## config.mk

```make
export PLATFORM = ihp-sg13g2
export DESIGN_NAME = shift_exec_stage
export DESIGN_NICKNAME = d
export VERILOG_FILES = /design/src/rtl/shift_exec_stage.sv
export SDC_FILE = /design/constraint.sdc
export NUM_CORES = 1
export LEC_CHECK = 0
export ABC_AREA = 1
export BUFFER_PORTS_ARGS = -buffer_cell sg13g2_buf_2
export CAP_MARGIN = 25
export CORE_ASPECT_RATIO = 0.7
export CORE_MARGIN = 25
export CORE_UTILIZATION = 45
export DETAILED_ROUTE_END_ITERATION = 6
export HOLD_SLACK_MARGIN = 0.03
export PLACE_DENSITY = 0.77
export SLEW_MARGIN = 20
export SYNTH_ARGS = -nofsm -noshare
export SYNTH_HDL_FRONTEND = slang
export SYNTH_SLANG_ARGS = --single-unit
```

## constraint.sdc

```tcl
create_clock -name clk -period 1.8 [get_ports clk]
set_input_delay 0.27 -clock clk [delete_from_list [all_inputs] [get_ports clk]]
set_output_delay 0.27 -clock clk [all_outputs]
set_load 0.02 [all_outputs]
```

## src/rtl/shift_exec_stage.sv

```systemverilog
// Execute-stage wrapper around an external combinational right shifter.
// Decodes RV32I shifts, drives the shifter from stage 1 and registers results in stage 2.
module shift_exec_stage #(
  parameter int XLEN = 32,
  parameter int SHW  = 5
) (
  input  logic            clk,
  input  logic            rst_n,
  input  logic            in_valid,
  output logic            in_ready,
  input  logic [2:0]      in_funct3,
  input  logic            in_funct7b5,
  input  logic            in_is_imm,
  input  logic [XLEN-1:0] in_rs1,
  input  logic [XLEN-1:0] in_rs2,
  input  logic [SHW:0]    in_imm_shamt,
  input  logic [4:0]      in_rd,
  output logic [XLEN-1:0] sh_a,
  output logic [SHW-1:0]  sh_b,
  output logic            sh_arith,
  input  logic [XLEN-1:0] sh_o,
  output logic            out_valid,
  input  logic            out_ready,
  output logic [XLEN-1:0] out_result,
  output logic [4:0]      out_rd,
  output logic            out_err
);

  localparam logic [2:0] F3_SLL = 3'b001;
  localparam logic [2:0] F3_SR  = 3'b101;

  logic            s1_valid_reg;
  logic [XLEN-1:0] s1_rs1_reg;
  logic [SHW-1:0]  s1_amt_reg;
  logic            s1_left_reg;
  logic            s1_arith_reg;
  logic            s1_err_reg;
  logic [4:0]      s1_rd_reg;

  logic            s2_valid_reg;
  logic [XLEN-1:0] out_result_reg;
  logic [4:0]      out_rd_reg;
  logic            out_err_reg;

  logic            s2_adv;
  logic            accept;
  logic            dec_left;
  logic            dec_arith;
  logic            dec_err;
  logic [SHW-1:0]  dec_amt;
  logic [XLEN-1:0] rs1_rev;
  logic [XLEN-1:0] sho_rev;
  logic [XLEN-1:0] out_result_next;
  logic            rs2_hi_unused;

  assign s2_adv   = s1_valid_reg && (!s2_valid_reg || out_ready);
  assign in_ready = !s1_valid_reg || s2_adv;
  assign accept   = in_valid && in_ready;

  // Only the low SHW bits of rs2 form the shift amount.
  assign rs2_hi_unused = ^in_rs2[XLEN-1:SHW];

  always_comb begin
    dec_left  = (in_funct3 == F3_SLL);
    dec_arith = (in_funct3 == F3_SR) && in_funct7b5;
    dec_err   = ((in_funct3 != F3_SLL) && (in_funct3 != F3_SR)) ||
                (dec_left && in_funct7b5) ||
                (in_is_imm && in_imm_shamt[SHW]);
    dec_amt   = in_is_imm ? in_imm_shamt[SHW-1:0] : in_rs2[SHW-1:0];
  end

  // Left shifts reuse the right shifter: reverse bits going in and coming out.
  generate
    for (genvar gi = 0; gi < XLEN; gi++) begin : g_rev
      assign rs1_rev[gi] = s1_rs1_reg[XLEN-1-gi];
      assign sho_rev[gi] = sh_o[XLEN-1-gi];
    end
  endgenerate

  assign sh_a     = s1_valid_reg ? (s1_left_reg ? rs1_rev : s1_rs1_reg) : '0;
  assign sh_b     = s1_valid_reg ? s1_amt_reg : '0;
  assign sh_arith = s1_valid_reg && s1_arith_reg && !s1_left_reg;

  assign out_result_next = s1_err_reg ? '0 : (s1_left_reg ? sho_rev : sh_o);

  always_ff @(posedge clk or negedge rst_n) begin
    if (!rst_n) begin
      s1_valid_reg <= 1'b0;
      s1_rs1_reg   <= '0;
      s1_amt_reg   <= '0;
      s1_left_reg  <= 1'b0;
      s1_arith_reg <= 1'b0;
      s1_err_reg   <= 1'b0;
      s1_rd_reg    <= '0;
    end else if (accept) begin
      s1_valid_reg <= 1'b1;
      s1_rs1_reg   <= in_rs1;
      s1_amt_reg   <= dec_amt;
      s1_left_reg  <= dec_left;
      s1_arith_reg <= dec_arith;
      s1_err_reg   <= dec_err;
      s1_rd_reg    <= in_rd;
    end else if (s2_adv) begin
      s1_valid_reg <= 1'b0;
    end
  end

  // Output registers only change on advance, so they hold while stalled.
  always_ff @(posedge clk or negedge rst_n) begin
    if (!rst_n) begin
      s2_valid_reg   <= 1'b0;
      out_result_reg <= '0;
      out_rd_reg     <= '0;
      out_err_reg    <= 1'b0;
    end else if (s2_adv) begin
      s2_valid_reg   <= 1'b1;
      out_result_reg <= out_result_next;
      out_rd_reg     <= s1_rd_reg;
      out_err_reg    <= s1_err_reg;
    end else if (out_ready) begin
      s2_valid_reg   <= 1'b0;
    end
  end

  assign out_valid  = s2_valid_reg;
  assign out_result = out_result_reg;
  assign out_rd     = out_rd_reg;
  assign out_err    = out_err_reg;

endmodule
```

After elaboration in Yosys (flattened, before gate mapping)
Cells that the tools add are included.
{"block": "totals", "word_cells": 42, "inputBits": 116, "register_bits": 85, "out_inout_bits": 78}
{"block": "op_classes", "eq_ne": 4, "n_mux": 10, "n_reduce_logical": 17}
{"op": "two-way mux 32 bit", "count": 4}
{"op": "two-way mux 5 bit", "count": 2}
{"op": "logical AND 1 bit", "count": 8}
{"op": "logical OR 1 bit", "count": 4}
{"op": "two-way mux 1 bit", "count": 4}
{"op": "nonzero test 2 bit", "count": 2}
{"op": "== test 3 x 1 -> 1 bit (second input constant)", "count": 1}
{"op": "== test 3 bit (second input constant)", "count": 1}
{"op": "zero test 1 bit", "count": 3}
{"op": "inequality test 3 x 1 -> 1 bit (second input constant)", "count": 1}
{"op": "inequality test 3 bit (second input constant)", "count": 1}

Depth between registers and ports, before layout
Gate-level depths: netlist of run 1.
{"block": "logic_depth", "word_depth": 6, "ltp_mapped": 8, "ltp_nobuf": 6}

Worst setup path after synthesis of run 1
OpenSTA, ideal clock, no wires.
{"block": "synth_timing", "path_kind": "flip-flop to output port", "from": "register s1_valid_reg", "to": "output port sh_a[18]", "path_slack_ns": 0.819, "n_path_buf": 3, "t_arrival_ns": 0.711, "stages_incl_launch_ff": 6, "path_cell_list": "dfrbpq_1 > buf_8 > buf_2 > buf_2 > o21ai_1 > a21oi_1"}
{"block": "synth_between", "elab_chain_len": 1}
{"item": "start, declared", "line_no": "32", "rtl": "logic s1_valid_reg;"}
{"item": "start signal, assigned", "line_no": "88", "rtl": "s1_valid_reg <= 1'b0;"}
{"item": "start signal, assigned", "line_no": "96", "rtl": "s1_valid_reg <= 1'b1;"}
{"item": "start signal, assigned", "line_no": "104", "rtl": "s1_valid_reg <= 1'b0;"}
{"item": "two-way mux 32 bit", "line_no": "80", "rtl": "assign sh_a = s1_valid_reg ? (s1_left_reg ? rs1_rev : s1_rs1_reg) : '0;"}
{"item": "end, declared", "line_no": "18", "rtl": "output logic [XLEN-1:0] sh_a,"}
Every way passes these cells.

Worst setup path in the final report of run 1
{"block": "layout_timing", "from": "register s1_left_reg", "to": "output port sh_a[22]"}
{"block": "layout_between", "elab_chain_len": 2}
{"item": "start, declared", "line_no": "35", "rtl": "logic s1_left_reg;"}
{"item": "start signal, assigned", "line_no": "99", "rtl": "s1_left_reg <= dec_left;"}
{"item": "two-way mux 32 bit (2 in a row)", "line_no": "80"}
Every way passes these cells.

==> results.toml, run 1 <==
[timing]
drv_fanout = 1
fin_crit_sh_pct = 92.0
whs_ps = 151
fin_worst_skew_ps = 15.6
drv_slew = 0
grt_setup_unrepaired = "no"
min_period_ps = 1660
setup_tns_ps = 0
final_hold_viol_count = 0
worst_slew_pin_slew_ps = 245
max-slew-margin-rel_pct = 90.2
setup_viol = 0
max_freq_ghz = 0.604

[power]
peakVddDrop_mv = 14.1
p_sw_mw = 1.30
pwr-share-clk_pct = 33.2
internal_power_mw = 4.59
power_mw = 5.89
power_density_nw_per_um2 = 550
seq_power_share_pct = 50.8
switching_share_pct = 22.0
p_comb_share_pct = 16.1
p_leak_nw = 517

[yosys]
yosys_warnings = 1
syn_nets = 700
yosysSeqAreaShare_pct = 49.8
syn-cell-area_sq_um = 8360
synth_seq_cells = 85
synth.distinct_cells = 15
synthCells = 584
synth_area_per_cell_sq_um = 14.3

[clock_network]
cts_root_buf = "buf_8"
ctsHtreeMaxLevel = 4
clock_latency_ps = 300
numCtsBuffers = 17
tritoncts = "built"
postCtsSetupBuffers = 0
clock-sinks = 85
clkTransAtPathRegs_ps = 30
cts_hold_buf = 0
clock_path_buffers = 2

[routing]
drt-pass1-iter-count = 4
via_count = 4508
viasPerCell = 5.58
routed_wl_microns = 21300
drt-wirelength-per-cell_microns = 26.3
drc = 0
drtIter0Drc = 269
ant_nets = 0

[floorplan]
core_sq_um = 17800
pin_count = 194
dieArea_sq_um = 34900
start_util_pct = 47.0
fp.dieW_microns = 213
tap_cells = 0
die_h_microns = 164
row_count = 29

[worst_setup_path]
timing.rr.start = "s1_left_reg"
required_ps = 1530
cp-start-kind = "flop"
critical_path.max_fanout = 8
cp_slowest_cell = "dfrbpq_1"
cp.buffers_inverters = 4
critPathCaptureType = "primary output"
arrival_ps = 1390
critPathKind = "flop to primary output"
critPathTopFamily = "buffers and inverters"
cpPeakStageDelay_ps = 220
path_cells = "buf_1 -> buf_1 -> buf_2 -> o21ai_1 -> a21oi_1 -> buf_2"
setup.worst_path.start = "s1_left_reg"

[placed_design]
place_inst = 780
io_buffers = 166
gp_congestion = 0.579
hpwl_microns = 17600

[cells_and_area]
layout-drive-gt1-share_pct = 29.8
num_antenna_cells = 0
fillerInstances = 965
syn2layout_area_growth_pct = 28.0
final_cells = 808
fin_nets = 915
utilization_pct = 60.2

[status]
outcome = "finished with violations"
failed_checks = "max-fanout violations"

[global_route]
antenna_found_initial = 0
grt_pass1_wl_microns = 32000
grt_use_total_pct = 8.13
overflow = 0
grt_pass1_vias = 4682
grt_max_degree = 17

[hold_path]
hp-start = "in_rs1[7]"
hold_path_class = "primary input to flop"

[flow_run]
max-cap-violations = 0
## logic make-up (layout without fill, tap and decap cells)
family,count (synthesis),after routing,synth area share (%)
simple gates,295,295,28.8
compound gates,107,107,11.6
buf+inv,97,321,9.77
flops,85,85,49.8
## routing by layer
metal / vias to the layer above / wire length [microns] / global-route usage (%)
Metal2: 2058 / 11000 / 19.9
Metal5: - / 0 / 0
Metal3: 110 / 9680 / 13.4
Metal4: 0 / 565 / 0
Metal1: 2340 / - / -
## worst register-to-register path, stage delays in order (launching register included)
cell      delay (ps)
dfrbpq_1         210
inv_1            110
buf_1            190
buf_1            210
buf_1            200
nand2_1           90
o21ai_1           80
nand2_2           80
nand2_2           40
## repair_timing
item	CTS	global route
gates resized for setup	0	1
endpoints found under the hold margin	0	0
endpoints found under the setup margin	0	1
## cell usage after synthesis
master / instances / area, sq um
inv_2: 1 / 7.26
nand2_2: 51 / 555
a21oi_1: 33 / 299
and3_1: 1 / 12.7
buf_1: 12 / 87.1
nand2_1: 198 / 1440
buf_2: 18 / 163
o21ai_1: 74 / 671
dfrbpq_1: 85 / 4160
nor2_1: 4 / 29.0
buf_8: 10 / 236
nor2_2: 2 / 21.8
buf_4: 2 / 29.0
inv_1: 54 / 294
nand3_1: 39 / 354
## cells in the final DEF (no fill, tap or decap)
cell type	n
buf_2	169
nand3_1	39
dfrbpq_1	85
nor2_2	2
inv_1	65
buf_1	68
nor2_1	4
nand2_2	51
buf_8	2
a21oi_1	33
and3_1	1
buf_16	16
nand2_1	198
inv_2	1
o21ai_1	74
## final timing paths
path,endpoint,slack [ps],cells past startpoint
worst max-delay path,sh_a[22],140,6
worst min-delay path,s1_rs1_reg[7],150,3
worst max register to register,out_result[12],470,8
worst min register to register,s1_rs1_reg[1],290,2
max in group asynchronous,s1_rs1_reg[8],1050,3
min in group asynchronous,out_result[0],210,1
## layout make-up
type | count | area [sq um] | area share, %
Sequential cell | 85 | 4160 | 38.9
Clock inverter | 11 | 59.9 | 0.559
Clock buffer | 17 | 749 | 7.00
Timing Repair Buffer | 238 | 2050 | 19.2
Multi-Input combinational cell | 402 | 3380 | 31.6
Inverter | 55 | 301 | 2.81
## power groups by stage
stage	Sequential (mW)	Combinational (mW)	Clock [mW]
after floorplan	3.07	0.481	0
after global placement	3.00	0.924	0
after detailed placement	3.01	0.952	0
after CTS	2.99	0.959	1.99
after global routing	3.02	1.05	2.07
final	2.99	0.946	1.95
## metrics by stage
step                setup slack (ps)  instance area [sq um]
floorplan                        819                   8360
global placement                 439                   9890
detailed placement               396                   9890
CTS                             94.7                  10700
global route                    32.4                  10700
finish                           144                  10700
Note: power is estimated with default switching activity, not from simulation.
==> run 2: changes to the inputs <==
--- a/config.mk
+++ b/config.mk
@@ -6,9 +6,9 @@
 export NUM_CORES = 1
 export LEC_CHECK = 0
 export ABC_AREA = 1
-export BUFFER_PORTS_ARGS = -buffer_cell sg13g2_buf_2
+export BUFFER_PORTS_ARGS = -buffer_cell sg13g2_buf_1
 export CAP_MARGIN = 25
-export CORE_ASPECT_RATIO = 0.7
+export CORE_ASPECT_RATIO = 0.8
 export CORE_MARGIN = 25
 export CORE_UTILIZATION = 45
 export DETAILED_ROUTE_END_ITERATION = 6
==> run 2 against run 1 <==
The flow still finishes with violations (max-fanout violations). Hold slack worse by 1.0 ps. Total power decreased by 1.2%. Die area shrank 0.38%. Sequential power about the same. Critical path depth is the same. Critical path type unchanged. Fmax increased by 3.3%.
==> results.toml, run 2 (same netlist as run 1, synthesis figures left out) <==
[worst_setup_path]
arrival_ps = 1330
cp-start-kind = "flop"
critPathCaptureType = "primary output"
r2r-end = "out_result[0]"
regToRegSetupSlack_ps = 450
cp_slowest_cell = "dfrbpq_1"
critPathMostFrequentCell = "buf_1"
path_cells = "inv_2 -> buf_1 -> buf_1 -> o21ai_1 -> a21oi_1 -> buf_1"
critical_path.max_fanout = 8
critPathKind = "flop to primary output"
r2r_cells = 8
required_ps = 1530
timing.rr.start = "s1_left_reg"
cpPeakStageDelay_ps = 240

[timing]
fin_crit_sh_pct = 89.1
grt_setup_unrepaired = "no"
worst_slack_ps = 196
final_hold_viol_count = 0
max-slew-margin-rel_pct = 89.7
min_period_ps = 1600
drv_slew = 0
whs_ps = 150
fin_worst_skew_ps = 3.66
worst_slew_pin_slew_ps = 258
drv_fanout = 1
max_freq_ghz = 0.624
setup_tns_ps = 0
setup_viol = 0

[cells_and_area]
fillerInstances = 989
num_antenna_cells = 0
syn2layout_area_growth_pct = 24.4
seq_area_sq_um = 4160
multi_input_area_sq_um = 3380
layout-drive-gt1-share_pct = 9.01
fin_nets = 917
layout_common_cells = "buf_1, nand2_1, dfrbpq_1, o21ai_1, inv_1"
final_common_cell = "buf_1"
final_area_sq_um = 10400

[global_route]
grt_max_degree = 17
antenna_found_initial = 0
grt_pass1_vias = 4624
overflow = 0
grt_pass1_wl_microns = 30800
grt_use_total_pct = 7.79

[placed_design]
dp_slack_ps = 414
hpwl_microns = 16700
gp_congestion = 0.584
io_buffers = 166
post_dp_cell_area_sq_um = 9590

[floorplan]
start_util_pct = 47.0
pin_count = 194
dieArea_sq_um = 34800
die_h_microns = 172
tap_cells = 0
row_count = 31
fp.dieW_microns = 202
core_sq_um = 17800

[clock_network]
ctsHtreeMaxLevel = 4
clock-sinks = 85
clock_latency_ps = 290
clkTransAtPathRegs_ps = 30
postCtsSetupBuffers = 0
clock_path_buffers = 2
tritoncts = "built"
cts_hold_buf = 0
cts_resized = 0
numCtsBuffers = 17
cts_root_buf = "buf_8"

[power]
seq_power_share_pct = 51.4
p_sw_mw = 1.30
p_leak_nw = 520
p_comb_share_pct = 14.9
power_density_nw_per_um2 = 560
pwr-share-clk_pct = 33.7
switching_share_pct = 22.3
power_mw = 5.82
internal_power_mw = 4.52
peakVddDrop_mv = 11.0

[flow_run]
max-cap-violations = 0

[status]
failed_checks = "max-fanout violations"
outcome = "finished with violations"

[hold_path]
hp-start = "in_rd[0]"
hold_depth = 3
hold_path_class = "primary input to flop"
hold_path_end = "s1_rd_reg[0]"

[routing]
drc = 0
drt-pass1-iter-count = 4
ant_nets = 0
via_count = 4353
drtIter0Drc = 289
drt-wirelength-per-cell_microns = 25.0
routed_wl_microns = 20300
viasPerCell = 5.37
run 2: cell count changes in the layout (fill, tap and decap cells not counted), sizes merged:
cell	delta
buf	+2
run 2: final cells by class:
class | count | share of cell area, %
clock buffers | 17 | 7.21
repair buffers | 240 | 16.8
multi-input cells | 402 | 32.5
clock inverters | 11 | 0.576
flip-flops and latches | 85 | 40.0
inverters | 55 | 2.91
run 2: worst max path at each step:
stage	slack [ps]	depth (start not counted)	endpoint	startpoint
final	200	6	sh_a[8]	s1_left_reg
after floorplan	820	5	sh_a[18]	s1_valid_reg
after CTS	90	6	sh_a[8]	s1_left_reg
after global routing	40	6	sh_a[8]	s1_left_reg
after detailed placement	410	6	sh_a[8]	s1_left_reg
after global placement	490	9	out_result[12]	out_ready
run 2: metrics by stage:
| step | std cells | util, % |
|---|---|---|
| after detailed placement | 782 | 54.0 |
| after floorplan | 584 | - |
| after global routing | 810 | 58.5 |
| after global placement | 782 | 54.0 |
| final | 810 | 58.5 |
| after CTS | 810 | 58.5 |
run 2: layer usage:
metal,track usage [%],up-vias,wire [microns]
Metal5,0,-,31
Metal4,0,3,421
Metal3,13.8,88,10200
Metal2,17.8,1913,9630
Metal1,-,2349,-
run 2: power groups by stage:
stage	Clock [mW]	Combinational [mW]	Sequential, mW
floorplan	0	0.481	3.07
global placement	0	0.846	3.00
detailed placement	0	0.869	3.01
CTS	1.99	0.877	2.99
global route	2.07	0.962	3.01
finish	1.96	0.867	2.99
run 2: worst max-delay path: cells and delay by family (launching register included):
| kind | cells | cell delay (ps) |
|---|---|---|
| buf+inv | 4 | 610 |
| compound gates | 2 | 190 |
| flops | 1 | 240 |
==> run 3: changes to the inputs <==
--- a/config.mk
+++ b/config.mk
@@ -12,8 +12,7 @@
 export CORE_MARGIN = 25
 export CORE_UTILIZATION = 45
 export DETAILED_ROUTE_END_ITERATION = 6
-export HOLD_SLACK_MARGIN = 0.03
-export PLACE_DENSITY = 0.77
+export PLACE_DENSITY = 0.8
 export SLEW_MARGIN = 20
 export SYNTH_ARGS = -nofsm -noshare
 export SYNTH_HDL_FRONTEND = slang
==> constraint.sdc (replaced) <==
create_clock -name clk -period 1.4 [get_ports clk]
set_input_delay 0.21 -clock clk [delete_from_list [all_inputs] [get_ports clk]]
set_output_delay 0.21 -clock clk [all_outputs]
set_load 0.02 [all_outputs]
==> run 3 against run 2 <==
Largest cell class unchanged. Sequential share of layout area down 0.49 points. Wire length up 2.0%. The run still ends with max-fanout violations unresolved. Register-to-register slack worse by 200 ps. Via count up 2.7%. Critical path depth down 1.
==> results.toml, run 3 (same netlist as run 1, synthesis figures left out) <==
[routing]
drtIter0Drc = 259
wl_metal2_microns = 9860
drt-wirelength-per-cell_microns = 25.4
via_count = 4469
wl_metal3_microns = 10200
routed_wl_microns = 20700
drc = 0
drt-pass1-iter-count = 4
wl_metal4_microns = 577
viasPerCell = 5.50
ant_nets = 0

[power]
p_comb_share_pct = 15.4
internal_power_mw = 5.84
switching_share_pct = 22.3
p_leak_nw = 517
power_density_nw_per_um2 = 714
seq_power_share_pct = 51.1
p_sw_mw = 1.68
peakVddDrop_mv = 6.53
pwr-share-clk_pct = 33.5

[clock_network]
clock_latency_ps = 290
clock_path_buffers = 2
cts_root_buf = "buf_8"
clkTransAtPathRegs_ps = 30
ctsHtreeMaxLevel = 4
postCtsSetupBuffers = 0
numCtsBuffers = 17
tritoncts = "built"
clock-sinks = 85

[cells_and_area]
final_common_cell = "buf_1"
num_antenna_cells = 0
layout_common_cells = "buf_1, nand2_1, dfrbpq_1, o21ai_1, inv_1"
fin_nets = 920
layout-drive-gt1-share_pct = 12.8
syn2layout_area_growth_pct = 26.0

[worst_setup_path]
path_cells = "buf_4 -> buf_1 -> o21ai_1 -> a21oi_1 -> buf_2"
cpPeakStageDelay_ps = 220
cp_slowest_cell = "dfrbpq_2"
required_ps = 1190
critical_path.max_fanout = 8
r2r_cells = 7
cp-start-kind = "flop"
critPathCaptureType = "primary output"
critPathKind = "flop to primary output"
arrival_ps = 1100

[timing]
drv_slew = 0
max-slew-margin-rel_pct = 91.3
min_period_ps = 1310
drv_fanout = 1
fin_crit_sh_pct = 93.8
max_freq_ghz = 0.761
final_hold_viol_count = 0
setup_viol = 0
whs_ps = 90.4
setup_tns_ps = 0
fin_worst_skew_ps = 8.49
worst_slew_pin_slew_ps = 219
grt_setup_unrepaired = "no"

[placed_design]
io_buffers = 166
hpwl_microns = 17000
gp_congestion = 0.596

[hold_path]
hold_depth = 3
hold_path_class = "primary input to flop"

[status]
failed_checks = "max-fanout violations"
outcome = "finished with violations"

[global_route]
grt_pass1_wl_microns = 31500
grt_use_total_pct = 7.97
grt_pass1_vias = 4566
antenna_found_initial = 0
grt_max_degree = 17
overflow = 0

[floorplan]
tap_cells = 0
die_h_microns = 172
start_util_pct = 47.0
core_sq_um = 17800
pin_count = 194
row_count = 31
fp.dieW_microns = 202
dieArea_sq_um = 34800

[flow_run]
max-cap-violations = 0
## run 3: cell count changes in the layout (fill, tap and decap cells not counted), sizes merged
cell,delta
buf,+3
## run 3: power groups by stage
stage	clock, mW	sequential (mW)	combinational (mW)
2_1_floorplan	0	3.94	0.618
3_3_place_gp	0	3.85	1.10
3_5_place_dp	0	3.87	1.14
4_1_cts	2.56	3.84	1.16
5_1_grt	2.66	3.87	1.29
6_report	2.52	3.84	1.16
## run 3: worst max-delay path: cells and delay by family, from the launching register on
kind | cells | cell delay, ps
buf+inv | 3 | 390
flops | 1 | 220
compound gates | 2 | 200
## run 3: routing by layer
| layer | GRT usage, % | share of wire [%] | vias up |
|---|---|---|---|
| Metal3 | 13.9 | 49 | 118 |
| Metal5 | 0 | 0.14 | - |
| Metal1 | - | - | 2359 |
| Metal4 | 0 | 2.8 | 2 |
| Metal2 | 18.5 | 48 | 1990 |
## run 3: what timing repair did
| action | in CTS | in global routing |
|---|---|---|
| hold endpoints to repair | 0 | 0 |
| setup endpoints to repair | 27 | 22 |
| pin swaps | 0 | 0 |
| hold buffers | 0 | 0 |
| resized for setup | 15 | 15 |
## run 3: final cells by class
class,count,area [sq um]
Fill cell,988,7240
Sequential cell,85,4170
Multi-Input combinational cell,402,3380
Timing Repair Buffer,243,1870
Clock buffer,17,749
Inverter,55,307
Clock inverter,11,59.9
## run 3: metrics by stage
step / power (mW) / instance area (sq um) / worst slack [ps] / util (%) / instances
2_1_floorplan: 4.56 / 8360 / 479 / - / 584
3_3_place_gp: 4.96 / 9650 / 221 / 54.3 / 785
3_5_place_dp: 5.01 / 9650 / 163 / 54.3 / 785
4_1_cts: 7.57 / 10500 / 11.6 / 59.0 / 813
5_1_grt: 7.81 / 10500 / 2.49 / 59.3 / 813
6_report: 7.52 / 10500 / 86.5 / 59.3 / 813
## run 3: final timing paths
| kind | slack [ps] | startpoint | end |
|---|---|---|---|
| worst min register to register | 280 | s1_rs1_reg[4] | s1_rs1_reg[4] |
| min in group asynchronous | 200 | rst_n | s1_amt_reg[1] |
| worst max register to register | 250 | s1_left_reg | out_result[21] |
| worst max-delay path | 90 | s1_left_reg | sh_a[27] |
| max in group asynchronous | 730 | rst_n | s1_rs1_reg[8] |
| worst min-delay path | 90 | in_rs1[4] | s1_rs1_reg[4] |
